[src/rtl/matrix_mopa_wr.sv]
// rtl/matrix_mopa_wr.sv - 8-bit outer-product write sequencer for the 4x32 matrix file
// Optional MOPA_SAT_EN: element results saturate at 8'hFF instead of wrapping mod 256.
module matrix_mopa_wr #(
  parameter int ELEM_W = 8,
  parameter int ROWS   = 4
) (
  input  logic         clk,
  input  logic         rst,
  input  logic         start,
  input  logic         acc_mode,
  input  logic [31:0]  vec_a,
  input  logic [31:0]  vec_b,
  input  logic [127:0] m_in,
  input  logic         flush,
  output logic         busy,
  output logic         done,
  output logic         ctrl_stall,
  output logic         w_matrix_en,
  output logic [1:0]   w_matrix_index,
  output logic [31:0]  w_matrix_data
);

  typedef enum logic [1:0] {
    IDLE = 2'd0,
    RUN  = 2'd1,
    DONE = 2'd2
  } state_t;

  state_t       state;
  logic [1:0]   row;
  logic [31:0]  a_q;
  logic [31:0]  b_q;
  logic [127:0] m_q;
  logic         acc_q;
  logic [1:0]   row_next;
  logic [31:0]  next_row_data;

  // One matrix row: each byte is (base + a * b_j) reduced to 8 bits.
  function automatic logic [31:0] row_calc(input logic [7:0]  a,
                                           input logic [31:0] b,
                                           input logic [31:0] m,
                                           input logic        acc);
    logic [31:0] r;
    logic [7:0]  base;
`ifdef MOPA_SAT_EN
    logic [15:0] prod;
    logic [16:0] sum;
`else
    logic [7:0]  prod;
`endif
    r = '0;
    for (int j = 0; j < 4; j++) begin
      base = acc ? m[8*j +: 8] : 8'd0;
`ifdef MOPA_SAT_EN
      prod = 16'(a) * 16'(b[8*j +: 8]);
      sum  = {1'b0, prod} + {9'd0, base};
      r[8*j +: 8] = (sum > 17'd255) ? 8'hFF : sum[7:0];
`else
      prod = a * b[8*j +: 8];
      r[8*j +: 8] = base + prod;
`endif
    end
    return r;
  endfunction

  assign row_next      = row + 2'd1;
  assign next_row_data = row_calc(a_q[{row_next, 3'b000} +: 8], b_q,
                                  m_q[{row_next, 5'b00000} +: 32], acc_q);

  // The issuing instruction must be held in the very cycle it raises start.
  assign ctrl_stall = busy | (start & (state == IDLE));

  // Sequencer: writes are registered one cycle ahead so row r appears in cycle r+1.
  always_ff @(posedge clk or negedge rst) begin
    if (!rst) begin
      state          <= IDLE;
      row            <= 2'd0;
      a_q            <= '0;
      b_q            <= '0;
      m_q            <= '0;
      acc_q          <= 1'b0;
      busy           <= 1'b0;
      done           <= 1'b0;
      w_matrix_en    <= 1'b0;
      w_matrix_index <= 2'd0;
      w_matrix_data  <= '0;
    end else begin
      done           <= 1'b0;
      w_matrix_en    <= 1'b0;
      w_matrix_index <= 2'd0;
      w_matrix_data  <= '0;
      case (state)
        IDLE: begin
          // flush has priority over a simultaneous start
          if (start && !flush) begin
            a_q            <= vec_a;
            b_q            <= vec_b;
            m_q            <= m_in;
            acc_q          <= acc_mode;
            row            <= 2'd0;
            state          <= RUN;
            busy           <= 1'b1;
            w_matrix_en    <= 1'b1;
            w_matrix_data  <= row_calc(vec_a[7:0], vec_b, m_in[31:0], acc_mode);
          end
        end
        RUN: begin
          if (flush) begin
            state <= IDLE;
            row   <= 2'd0;
            busy  <= 1'b0;
          end else if (row == 2'd3) begin
            state <= DONE;
            row   <= 2'd0;
            done  <= 1'b1;
          end else begin
            row            <= row_next;
            w_matrix_en    <= 1'b1;
            w_matrix_index <= row_next;
            w_matrix_data  <= next_row_data;
          end
        end
        DONE: begin
          state <= IDLE;
          busy  <= 1'b0;
        end
        default: begin
          state <= IDLE;
          busy  <= 1'b0;
        end
      endcase
    end
  end

endmodule
[config.mk]
export PLATFORM = ihp-sg13g2
export DESIGN_NAME = matrix_mopa_wr
export DESIGN_NICKNAME = d
export VERILOG_FILES = /design/src/rtl/matrix_mopa_wr.sv
export SDC_FILE = /design/constraint.sdc
export NUM_CORES = 1
export LEC_CHECK = 0
export CORE_UTILIZATION = 55
export DETAILED_ROUTE_END_ITERATION = 6
export DONT_BUFFER_PORTS = 1
export PLACE_DENSITY = 0.72
export SYNTH_ARGS = -nofsm -noshare
export SYNTH_HDL_FRONTEND = slang
export SYNTH_SLANG_ARGS = --single-unit
[constraint.sdc]
create_clock -name clk -period 3.25 [get_ports clk]
set_clock_uncertainty 0.2 [all_clocks]
set_input_delay 0.1625 -clock clk [delete_from_list [all_inputs] [get_ports clk]]
set_output_delay 0.1625 -clock clk [all_outputs]
set_load 0.01 [all_outputs]
---- Word-level counts from Yosys, hierarchy flattened ----
Index checks and enable logic that the tools add are counted.
storage, ports and cells
  flip-flop bits (word level) ............. 234
  input port bits ......................... 197
  memories kept ........................... 0
  bits in latches ......................... 0
  ROM bits ................................ 0
  RAM bits ................................ 0
cells by class
  reductions and logical operators ........ 8
  shift operators ......................... 2
  equal/unequal tests ..................... 5
  multiply operators ...................... 8
  bitwise logic cells ..................... 2
  add/subtract/negate cells ............... 9
  div/mod/pow operators ................... 0
  $lt $le $gt $ge ......................... 0
  muxes and demuxes ....................... 31
operator list
  kind                   number
  $shiftx A128 B8 Y32    1
  $mux W32               3
  $add A8 B8 Y8          8
  $mul A8 B8 Y8          8
  $mux W8                8
  $pmux W32 S2           1
  $shiftx A32 B6 Y8      1
  $mux W2                7
  $mux W1                8
  $pmux W2 S2            2
  $reduce_and A2 Y1      4
  $pmux W1 S2            2
  $ne A3 B3 Y1 const B   1
  $add A2 B1 Y2 const B  1
  $eq A2 B1 Y1 const B   1
  $eq A2 B2 Y1 const B   1
  $logic_not A2 Y1       1
  $ne A2 B1 Y1 const B   1
  $ne A2 B2 Y1 const B   1
  $reduce_bool A2 Y1     1
  $and A1 B1 Y1          1
  $logic_and A1 B1 Y1    1
  $logic_not A1 Y1       1
  $or A1 B1 Y1           1

---- Longest topological paths before layout ----
Gate-level depths: netlist of run 1.
  depth after elaboration ................. 7
  gate-level depth with buffers ........... 19
  gate-level depth less buffers ........... 13

---- Least setup slack after synthesis of run 1 ----
No wires, ideal clock.
  kind .................................... reg-to-reg
  from .................................... register row[1]
  to ...................................... register w_matrix_data[7]
  period minus slack after synthesis ...... 2.506 ns
  buffers on the path ..................... 4
  data required time ...................... 2.928 ns
  setup time .............................. 0.122 ns
  cell stages (with the launch flop) ...... 18
  arrival time ............................ 2.185 ns
  setup slack ............................. 0.744 ns
  cell sequence ........................... dfrbpq_1 -> buf_16 -> buf_16 -> mux4_1 -> nand4_1 -> buf_4 -> and2_2 -> a221oi_1 -> xnor2_1 -> nand4_1 -> a21o_2 -> a21oi_2 -> and2_2 -> buf_8 -> o21ai_1 -> a221oi_1 -> xnor2_1 -> o21ai_1
between the ends
  word-level cells in the longest chain between the ends .. 7
RTL lines
  item                                                             line    RTL
  start, declared                                                  30      logic [1:0] row;
  start signal, assigned                                           117     row <= row_next;
  $add A2 B1 Y2                                                    66      assign row_next = row + 2'd1;
  $shiftx A32 B6 Y8 / $shiftx A128 B8 Y32 (equally long branches)  67, 68
  $mul A8 B8 Y8 / $mux W8 (equally long branches)                  59, 53
  $add A8 B8 Y8                                                    60      r[8*j +: 8] = base + prod;
  $mux W32 *                                                       112     end else if (row == 2'd3) begin
  $mux W32 *                                                       108     if (flush) begin
  $pmux W32 S2 *                                                   92      case (state)
  end signal, assigned                                             104     w_matrix_data <= row_calc(vec_a[7:0], vec_b, m_in[31:0], acc_mode);
  end signal, assigned                                             120     w_matrix_data <= next_row_data;
  end, declared                                                    20      output logic [31:0] w_matrix_data
Every way passes the cells marked *; elsewhere a longest branch is shown, timed or not.
A chain may end at the register's enable or synchronous reset.

---- Worst setup path in the final report of run 1 ----
  from .................................... register row[1]
  to ...................................... register w_matrix_data[23]
The elaborated chain is that of the path after synthesis.

==> results of run 1 <==
==> worst register-to-register path: stages (launching register included) <==
cell and delay [ns]:
dfrbpq_2 0.25, buf_1 0.20, mux4_1 0.28, buf_2 0.17, buf_1 0.20, a22oi_1 0.11, o21ai_1 0.19, xor2_1 0.17
xnor2_1 0.17, xor2_1 0.20, nor2_1 0.07, a221oi_1 0.17, nand3_1 0.15, o21ai_1 0.09, and3_1 0.15, o21ai_1 0.07
o21ai_1 0.05
==> Yosys cell counts, types with 3 or more instances <==
cell        n
a21o_1     32
a21oi_1    74
a21oi_2     7
a221oi_1   28
a22oi_1    36
and2_1     57
and2_2      3
and3_1     10
and3_2      3
and4_1      6
buf_1     137
buf_16      5
buf_2      43
buf_4      17
buf_8      17
dfrbpq_1  234
inv_1      33
mux2_1    205
mux2_2      3
mux4_1     40
nand2_1   492
nand2_2     8
nand2b_1   40
nand3_1    47
nand3b_1   10
nand4_1    33
nor2_1    104
nor2b_1    24
nor3_1     24
nor4_1      6
o21ai_1   184
or2_1      50
xnor2_1   385
xor2_1    104
==> final cells by class <==
class	count	area share, %
Sequential cell	234	27.6
Multi-Input combinational cell	2025	56.8
Timing Repair Buffer	344	10.7
Antenna cell	26	0.340
Inverter	35	0.467
Clock buffer	42	4.11
==> path summary, 6_finish.rpt <==
| kind | start | endpoint |
|---|---|---|
| max | row[1] | w_matrix_data[23] |
| min | rst | m_q[43] |
| max reg2reg | row[1] | w_matrix_data[23] |
| min reg2reg | a_q[14] | a_q[14] |
| max in group asynchronous | rst | m_q[47] |
| min in group clk | acc_mode | w_matrix_data[8] |
==> state kept, by name, indices dropped and copies added, names as in the netlist <==
| signal | cells |
|---|---|
| done | 1 |
| busy | 1 |
| a_q | 32 |
| w_matrix_en | 1 |
| m_q | 128 |
| row | 2 |
| b_q | 32 |
| acc_q | 1 |
| w_matrix_index | 2 |
| state | 2 |
| w_matrix_data | 32 |
==> metal layers <==
metal / up-vias / global-route usage, % / part of all wire, %
Metal4: 12 / 0.779 / 6.1
Metal5: - / 0.0620 / 0.18
Metal3: 798 / 21.3 / 45
Metal2: 8650 / 31.9 / 49
Metal1: 8944 / - / -
==> power by group <==
group | switching, uW | internal (uW)
clock network | 949 | 1680
registers | 378 | 4740
logic | 4200 | 3580
total | 5530 | 10000
==> timing repair <==
action / CTS / global route
setup buffers: 0 / 11
setup endpoints to repair: 0 / 6
hold endpoints to repair: 256 / 0
gates resized for setup: 0 / 1
hold buffers: 199 / 0
==> stage by stage <==
stage / setup slack (ns) / utilization [%] / area (sq um)
floorplan: 0.744 / - / 37500
global placement: 0.279 / 54.1 / 36200
detailed placement: 0.115 / 54.1 / 36200
CTS: 0.131 / 61.5 / 41200
global route: 0.00239 / 61.8 / 41400
finish: 0.203 / 62.1 / 41600
==> kinds of logic (layout without fill, tap and decap cells) <==
kind of cell | after synthesis | in the layout | synth area share [%]
compound gates | 362 | 362 | 9.75
xor+xnor | 489 | 489 | 18.9
buf+inv | 254 | 421 | 6.53
flops | 234 | 234 | 30.5
mux | 248 | 248 | 14.1
other cells | 0 | 26 | 0
simple gates | 926 | 926 | 20.2
==> metrics.md, run 1 <==
| Metric | Value |
|---|---|
| Global-route wire length before repair | `135000 um` |
| WS Path Type | `reg2reg` |
| Most frequent cells in the layout | `nand2_1, xnor2_1, dfrbpq_1, mux2_1, dlygate4sd3_1` |
| RSZ-0062 raised after global routing | `no` |
| Critical Path, Cell by Cell | `buf_1 > mux4_1 > buf_2 > buf_1 > a22oi_1 > o21ai_1 > xor2_1 > xnor2_1 > xor2_1 > nor2_1 > a221oi_1 > nand3_1 > o21ai_1 > and3_1 > o21ai_1 > o21ai_1` |
| Synthesized cell area | `37500 sq um` |
| Max Fanout on Critical Path | `8` |
| Vias per cell | `6.80` |
| Initial antenna violation count | `2` |
| Top_reg_cell synth | `dfrbpq_1` |
| Overall Power | `15500 uW` |
| Total routed wirelength | `93100 um` |
| Crit path depth | `16` |
| CP endpoint kind | `register` |
| Initial core utilization | `56.0%` |
| Root buf cell | `buf_8` |
| # rows | `68` |
| Crit-path slowest cell | `mux4_1` |
| Synth top area cells | `dfrbpq_1, xnor2_1, mux2_1` |
| Synth area leader | `dfrbpq_1` |
| Largest net degree at the start of global routing | `roughly 130` |
| Tap cells | `0` |
| FF+latch area | `approximately 11000 sq um` |
| Tcrit/Tclk final | `93.7%` |
| Slew HR | `approximately three quarters` |
| Routability cong. | `0.566` |
| Power density cells | `between 300 and 400 nW/um^2` |
| Top-level port count | `roughly 240` |
| # placed instances | `2409` |
| CP required | `3.22 ns` |
| Startpoint types | `register` |
| Avg Cell Area, Syn | `between 10 and 15 sq um` |
| Core area | `67000 sq um` |
| Max VDD drop | `21300 uV` |
| Filler cells | `3264` |
| Synth Register Bits | `roughly 230` |
| H-tree Lvls | `3` |
| Clock slew at reported path FFs | `approximately 0.03 ns` |
| Setup total negative slack | `0 ns` |
| Die area | `87800 sq um` |
| Max Clock Freq | `0.328 GHz` |
| Worst R2R Path Depth | `16` |
| CTS max path bufs | `3` |
| Pre-antenna DRT Iters | `5` |
| Wl on Metal2 | `45300 um` |
| Worst-Skew Late Latency | `0.32 ns` |
| Max-fanout violation count | `0` |
| Syn-to-layout area delta | `10.7%` |
| Worst Hold Slack | `-0.151 ns` |
| Failing checks | `negative hold slack` |
| Die height | `slightly below 300 um` |
| Total track usage | `13.2%` |
| Most common cell on crit path | `o21ai_1` |
| Cts bufs inserted | `39` |
| CTS tree | `built` |
| Yosys cell types | `41` |
| Remaining global-route overflow | `0` |
| Seq/Total Area, Yosys | `a little under a third` |
| Share of cells above drive strength 1 | `3.62%` |
| Final setup violation count | `0` |
| Port-buffer cells | `0` |
| DRC viols | `0` |
| Nets | `2876` |
| Footprint of the multi-input gates | `roughly 24000 sq um` |
| CP bufs+invs | `3` |
| Leak | `about 1.9 uW` |
| Max incr delay on CP | `~0.28 ns` |
| Detailed-route via count | `18400` |
| Cell count after synthesis | `2513` |
| CP arrival | `3.02 ns` |
| Actual slew at the worst max-slew pin | `0.645 ns` |
| Hpwl dp | `64700 um` |
| Count of pins over their slew limit | `0` |
| Final period demand of the worst path | `about 3.0 ns` |
| Share of Yosys cell area claimed by the top area cell type | `30.5%` |
| Die span in x | `around 300 um` |
| Syn. warnings | `1` |
| Clock sinks | `234` |
| Commonest non-fill, non-tap cell in the layout | `nand2_1` |
| Final Hold Vio Count | `124` |
| Status | `complete, but fails checks` |
| Worst R2R Setup Slack | `a little over 0.2 ns` |
| Final Non-Filler Cells | `2706` |
| Delay-heaviest family, CP | `compound AO/OA/AOI/OAI gates` |
| Post-synthesis net count | `2710` |
| Number of global-route vias before repair | `17800` |
| Hold Path Class | `in2async` |
| Maxcap violations | `0` |
| First DRT Iteration DRCs | `1307` |
| WL per Instance | `about 34 um` |
| Post-route ant nets | `0` |
| Wire length on Metal3 | `42000 um` |
| Metal4 Wirelength | `5670 um` |
Power figures use the tool's default switching activity.
==> run 2, diff against run 1 <==
--- a/config.mk
+++ b/config.mk
@@ -8,7 +8,7 @@
 export CORE_UTILIZATION = 55
 export DETAILED_ROUTE_END_ITERATION = 6
 export DONT_BUFFER_PORTS = 1
-export PLACE_DENSITY = 0.72
+export PLACE_DENSITY = 0.74
 export SYNTH_ARGS = -nofsm -noshare
 export SYNTH_HDL_FRONTEND = slang
 export SYNTH_SLANG_ARGS = --single-unit
==> constraint.sdc (replaced) <==
create_clock -name clk -period 2.7 [get_ports clk]
set_clock_uncertainty 0.2 [all_clocks]
set_input_delay 0.135 -clock clk [delete_from_list [all_inputs] [get_ports clk]]
set_output_delay 0.135 -clock clk [all_outputs]
set_load 0.01 [all_outputs]
==> run 2 against run 1 <==
Effect of this change: the flow finishes with violations (negative hold slack, negative setup slack); global-route usage is 0.40 points higher; design area rose by 3.9%; maximum frequency increased by 13%; clock power increased by 19%; first-iteration DRC count increased by 21%; sequential power rose by 21%.
==> metrics.md, run 2 (synthesized netlist as in run 1, its figures left out) <==
| Metric | Value |
|---|---|
| Terminus of the critical flop-to-flop path | `w_matrix_data[7]` |
| Metal4 Wirelength | `6930 um (+22%)` |
| Die span in x | `296 um (unchanged)` |
| DRC viols | `0 (unchanged)` |
| Final Non-Filler Cells | `2821 (+4.2%)` |
| Largest net degree at the start of global routing | `169 (+34%)` |
| CP arrival | `2.67 ns (-0.35 ns)` |
| Worst R2R Setup Slack | `-0.006 ns (-0.21 ns)` |
| Wl on Metal2 | `46500 um (+2.6%)` |
| Top-level port count | `235 (unchanged)` |
| Final period demand of the worst path | `2.71 ns (-0.341 ns)` |
| H-tree Lvls | `3 (unchanged)` |
| Routability cong. | `0.581 (+2.6%)` |
| Total track usage | `13.6% (+0.40 points)` |
| Final setup violation count | `1 (+1)` |
| Hold Path Class | `in2async` |
| Setup total negative slack | `-0.00629 ns (-0.00629 ns)` |
| Maxcap violations | `0 (unchanged)` |
| Failing checks | `negative hold slack, negative setup slack` |
| Tcrit/Tclk final | `100% (+6.5 points)` |
| RSZ-0062 raised after global routing | `yes` |
| First DRT Iteration DRCs | `1582 (+21%)` |
| Number of global-route vias before repair | `18100 (+1.7%)` |
| Slew HR | `75.4% (+1.1 points)` |
| Leak | `1.84 uW (-3.8%)` |
| Cts bufs inserted | `39 (unchanged)` |
| # placed instances | `2468 (+2.4%)` |
| Global-route wire length before repair | `139000 um (+2.6%)` |
| Die area | `87800 sq um (unchanged)` |
| Tap cells | `0 (unchanged)` |
| Largest Register | `m_q` |
| Startpoint types | `register` |
| Worst Slack Setup Final | `-0.00629 ns (-0.209 ns)` |
| Detailed-route via count | `19300 (+4.8%)` |
| Vias per cell | `6.83 (+0.49%)` |
| Initial core utilization | `56.0% (unchanged)` |
| Die height | `296 um (unchanged)` |
| Clock sinks | `234 (unchanged)` |
| Overall Power | `19900 uW (+28%)` |
| Core area | `67000 sq um (unchanged)` |
| Port-buffer cells | `0 (unchanged)` |
| Max Fanout on Critical Path | `7 (-1)` |
| Count of pins over their slew limit | `0 (unchanged)` |
| N_diodes | `0 (-100%)` |
| Max reg flops | `128 (unchanged)` |
| Pre-antenna DRT Iters | `5 (unchanged)` |
| Syn-to-layout area delta | `15.1%` |
| Wire length on Metal3 | `42500 um (+1.2%)` |
| WL per Instance | `34.0 um (-1.1%)` |
| Share of cells above drive strength 1 | `6.66% (+3.0 points)` |
| Worst R2R Path Depth | `16 (unchanged)` |
| Most frequent cells in the layout | `nand2_1, xnor2_1, dfrbpq_1, buf_1, mux2_1` |
| Power density cells | `461 nW/um^2 (+24%)` |
| Total routed wirelength | `96000 um (+3.1%)` |
| Post-route ant nets | `0 (unchanged)` |
| Root buf cell | `buf_8` |
| WS Path Type | `reg2reg` |
| Commonest non-fill, non-tap cell in the layout | `nand2_1` |
| Worst-Skew Late Latency | `0.31 ns (about the same)` |
| Status | `complete, but fails checks` |
| Max VDD drop | `14300 uV (-33%)` |
| CP endpoint kind | `register` |
| Hpwl dp | `66400 um (+2.6%)` |
| CTS tree | `built` |
| Final core occ | `64.5% (+2.4 points)` |
| # rows | `68 (unchanged)` |
| Final Hold Vio Count | `165 (+33%)` |
| Nets | `3017 (+4.9%)` |
| Max-fanout violation count | `0 (unchanged)` |
| Worst Hold Slack | `-0.199 ns (-0.0480 ns)` |
| Max Clock Freq | `0.370 GHz (+13%)` |
| Remaining global-route overflow | `0 (unchanged)` |
| Initial antenna violation count | `0 (-2)` |
| Actual slew at the worst max-slew pin | `0.617 ns (-0.0277 ns)` |
| Reg2reg start | `row[1]` |
| Clock slew at reported path FFs | `0.03 ns (about the same)` |
| CTS max path bufs | `3 (unchanged)` |
| CP required | `2.67 ns (-0.55 ns)` |
==> run 2: cell count changes in the layout (fill, tap and decap cells not counted), moves of 5 or more <==
| cell | previous run | this run |
|---|---|---|
| buf_1 | 123 | 214 |
| antennanp | 26 | 0 |
| buf_8 | 14 | 36 |
| buf_2 | 13 | 34 |
| nand2_1 | 492 | 473 |
| nand2_2 | 8 | 27 |
| a21oi_1 | 74 | 69 |
| a21oi_2 | 7 | 12 |
==> run 2: layer usage <==
layer	up-vias	share of wire (%)	global-route usage (%)
Metal1	9228	-	-
Metal2	9074	48	33.6
Metal3	968	44	21.5
Metal4	10	7.2	0.779
Metal5	-	0.13	0
==> run 2: worst max-delay path, cell delays in order, from the launching register on <==
cell and delay, ns:
dfrbpq_2 0.23, buf_8 0.11, buf_2 0.09, mux2_1 0.17
a22oi_1 0.16, xnor2_1 0.17, xnor2_1 0.13, a221oi_1 0.23
buf_1 0.13, a22oi_1 0.06, a21o_2 0.16, a21oi_2 0.11
and2_2 0.15, o21ai_1 0.08, a221oi_1 0.18, xnor2_1 0.10
o21ai_1 0.10
==> run 2: worst max-delay path by stage <==
stage                                    to  slack (ns)    from  cells past startpoint
after global placement     w_matrix_data[7]       -0.02  row[0]                     15
after global routing       w_matrix_data[7]       -0.17  row[1]                     14
final                      w_matrix_data[7]      -0.006  row[1]                     16
after detailed placement  w_matrix_data[15]       -0.16  row[0]                     16
after floorplan            w_matrix_data[7]        0.19  row[1]                     17
after CTS                 w_matrix_data[15]      -0.006  row[1]                     15
==> run 2: final cells by class <==
cell class,instances,area (sq um)
clock buffer,42,1710
multi-input combinational,2025,23800
sequential,234,11500
fill,3191,23800
inverter,35,196
timing repair buffer,485,6030
==> run 2: metrics by stage <==
stage	setup WS, ns	area, sq um	hold slack (ns)
floorplan	0.194	37500	0.0320
global placement	-0.0164	36900	0.0473
detailed placement	-0.158	36900	0.0487
CTS	-0.00574	42100	0.0137
global route	-0.165	43200	0.0255
finish	-0.00629	43200	-0.199
==> run 2: where the power goes <==
group	total [uW]	internal, uW	switching, uW
registers	6170	5710	464
logic	10600	5070	5560
clock network	3130	2020	1110
==> run 2: repair_timing <==
action	4_1_cts	5_1_grt
endpoints found under the setup margin	8	12
hold endpoints to repair	275	1
pin swaps	23	113
hold buffers	199	1
setup buffers	30	69
resized for setup	10	71
==> run 3, diff against run 2 <==
--- a/config.mk
+++ b/config.mk
@@ -5,10 +5,12 @@
 export SDC_FILE = /design/constraint.sdc
 export NUM_CORES = 1
 export LEC_CHECK = 0
-export CORE_UTILIZATION = 55
+export CORE_UTILIZATION = 60
+export CTS_BUF_LIST = sg13g2_buf_8
 export DETAILED_ROUTE_END_ITERATION = 6
 export DONT_BUFFER_PORTS = 1
-export PLACE_DENSITY = 0.74
+export PLACE_DENSITY = 0.8
+export SKIP_LAST_GASP = 1
 export SYNTH_ARGS = -nofsm -noshare
 export SYNTH_HDL_FRONTEND = slang
 export SYNTH_SLANG_ARGS = --single-unit
==> run 3 against run 2 <==
Effect of this change: the run still ends with negative hold slack, negative setup slack unresolved; highest routed layer unchanged; sequential power hardly changed; global-route usage is 1.4 points higher; final cell count is 0.85% higher; total power is 6.0% lower; design area is 2.0% lower.
==> metrics.md, run 3 (synthesized netlist as in run 1, its figures left out) <==
| Metric | Value |
|---|---|
| Final Hold Vio Count | `85 (-48%)` |
| Clock sinks | `234 (unchanged)` |
| CP endpoint kind | `register` |
| Die height | `285 um (-3.8%)` |
| Die span in x | `285 um (-3.8%)` |
| Final setup violation count | `2 (+1)` |
| Max incr delay on CP | `0.30 ns (+0.07 ns)` |
| Root buf cell | `buf_8` |
| RSZ-0062 raised after global routing | `yes` |
| Number of global-route vias before repair | `18100 (+0.34%)` |
| Maxcap violations | `0 (unchanged)` |
| WS Path Type | `reg2reg` |
| CTS max path bufs | `3 (unchanged)` |
| Clock slew at reported path FFs | `0.04 ns (about the same)` |
| Crit-path slowest cell | `mux4_1` |
| Pre-antenna DRT Iters | `5 (unchanged)` |
| Max-fanout violation count | `0 (unchanged)` |
| Commonest non-fill, non-tap cell in the layout | `nand2_1` |
| Max Fanout on Critical Path | `8 (+1)` |
| Hold Path Class | `in2async` |
| H-tree Lvls | `3 (unchanged)` |
| Cts bufs inserted | `39 (unchanged)` |
| Metal4 Wirelength | `8260 um (+19%)` |
| Worst-Skew Late Latency | `0.30 ns (about the same)` |
| Tcrit/Tclk final | `102% (+2.3 points)` |
| Startpoint types | `register` |
| Max Clock Freq | `0.361 GHz (-2.2%)` |
| Final period demand of the worst path | `2.77 ns (+0.0609 ns)` |
| Remaining global-route overflow | `0 (unchanged)` |
| Detailed-route via count | `19700 (+2.2%)` |
| Leak | `1.53 uW (-17%)` |
| Count of pins over their slew limit | `0 (unchanged)` |
| Total routed wirelength | `97600 um (+1.7%)` |
| Status | `complete, but fails checks` |
| Port-buffer cells | `0 (unchanged)` |
| Worst Slack Setup Final | `-0.0671 ns (-0.0609 ns)` |
| Global-route wire length before repair | `140000 um (+1.1%)` |
| Die area | `81300 sq um (-7.4%)` |
| Hpwl dp | `66600 um (+0.30%)` |
| Failing checks | `negative hold slack, negative setup slack` |
| First DRT Iteration DRCs | `1687 (+6.6%)` |
| Vias per cell | `6.93 (+1.4%)` |
| Largest net degree at the start of global routing | `158 (-6.5%)` |
| Worst R2R Setup Slack | `-0.07 ns (-0.06 ns)` |
| CTS tree | `built` |
| # rows | `65 (-4.4%)` |
| Dpl ws | `-0.159 ns (-0.000990 ns)` |
| Overall Power | `18700 uW (-6.0%)` |
| Critical Path, Cell by Cell | `buf_8 > buf_4 > mux4_1 > nand2_1 > a21o_2 > nand3_1 > buf_2 > a21oi_2 > nor4_1 > nor4_1 > and4_1 > nor2b_2 > o21ai_1 > a221oi_1 > xnor2_1 > o21ai_1` |
| Slew HR | `76.8% (+1.4 points)` |
| Max VDD drop | `18400 uV (+29%)` |
| Syn-to-layout area delta | `12.7%` |
| DRC viols | `0 (unchanged)` |
| CP required | `2.67 ns (about the same)` |
| Post-route ant nets | `0 (unchanged)` |
| Core area | `61300 sq um (-8.5%)` |
| WL per Instance | `34.3 um (+0.83%)` |
| Wire length on Metal3 | `41900 um (-1.5%)` |
| Most frequent cells in the layout | `nand2_1, xnor2_1, dfrbpq_1, mux2_1, buf_1` |
| Largest Register | `m_q` |
| Share of cells above drive strength 1 | `6.33% (-0.33 points)` |
| Wl on Metal2 | `47300 um (+1.8%)` |
| Initial antenna violation count | `0 (unchanged)` |
| Routability cong. | `0.573 (-1.3%)` |
| Actual slew at the worst max-slew pin | `0.581 ns (-0.0359 ns)` |
| Tap cells | `0 (unchanged)` |
| Max reg flops | `128 (unchanged)` |
| Nets | `3005 (-0.40%)` |
| Total track usage | `15.0% (+1.4 points)` |
| Power density cells | `443 nW/um^2 (-4.0%)` |
| Initial core utilization | `61.2% (+5.2 points)` |
| CP arrival | `2.74 ns (+0.07 ns)` |
| Worst Hold Slack | `-0.182 ns (+0.0161 ns)` |
| Top-level port count | `235 (unchanged)` |
## run 3: cell types whose count changed in the layout (fill, tap and decap cells not counted), sizes merged
cell,before,now
dlygate4sd3,200,198
buf,327,317
antennanp,0,34
inv,35,37
## run 3: layer usage
layer	share of wire, %	vias to the layer above	track usage, %
Metal1	-	9235	-
Metal2	48	9352	37.7
Metal3	43	1109	22.9
Metal4	8.5	11	1.05
Metal5	0.20	-	0
## run 3: cell type report
| cell class | instances | area [sq um] |
|---|---|---|
| antenna | 34 | 185 |
| clock buffer | 42 | 991 |
| clock inverter | 2 | 12.7 |
| fill | 2698 | 19000 |
| inverter | 35 | 194 |
| multi-input combinational | 2025 | 23800 |
| sequential | 234 | 11500 |
| timing repair buffer | 473 | 5730 |
## run 3: final timing paths
path                          start                to  depth (start not counted)
setup / recovery             row[1]  w_matrix_data[7]                         16
hold / removal                  rst           m_q[55]                          0
setup reg to reg             row[1]  w_matrix_data[7]                         16
hold reg to reg             a_q[14]           a_q[14]                          1
max in group asynchronous       rst  w_matrix_data[9]                          6
min in group clk           acc_mode  w_matrix_data[0]                          4
## run 3: metrics by stage
| step | cell area [sq um] | setup TNS, ns | cells | hold WS, ns | util (%) |
|---|---|---|---|---|---|
| 6_report | 42300 | -0.109 | 2845 | -0.182 | 69.0 |
| 5_1_grt | 42100 | -1.02 | 2811 | 0.0123 | 68.7 |
| 4_1_cts | 41300 | -0.0167 | 2738 | 0.00172 | 67.3 |
| 3_5_place_dp | 36800 | -0.665 | 2470 | 0.0439 | 60.0 |
| 3_3_place_gp | 36800 | 0 | 2469 | 0.0419 | 60.0 |
| 2_1_floorplan | 37500 | 0 | 2513 | 0.0320 | - |
## run 3: power by group
part	internal, uW	total [uW]	switching, uW
Combinational	4940	10400	5470
Sequential	5700	6190	492
Clock	1150	2140	989
Total	11800	18700	6950
## run 3: what timing repair did
action | 4_1_cts | 5_1_grt
pin swaps | 12 | 83
setup endpoints to repair | 8 | 12
hold buffers | 198 | 0
gates resized for setup | 8 | 61
endpoints found under the hold margin | 284 | 0
setup buffers | 26 | 59
## run 3: worst max-delay path: cells and delay by family, from the launching register on
family / cells / cell delay (ns)
and+or+nand+nor: 6 / 0.80
AOI/OAI and AO/OA: 5 / 0.57
buffers and inverters: 3 / 0.39
muxes: 1 / 0.30
DFF: 1 / 0.25
xor gates and xnor gates: 1 / 0.13
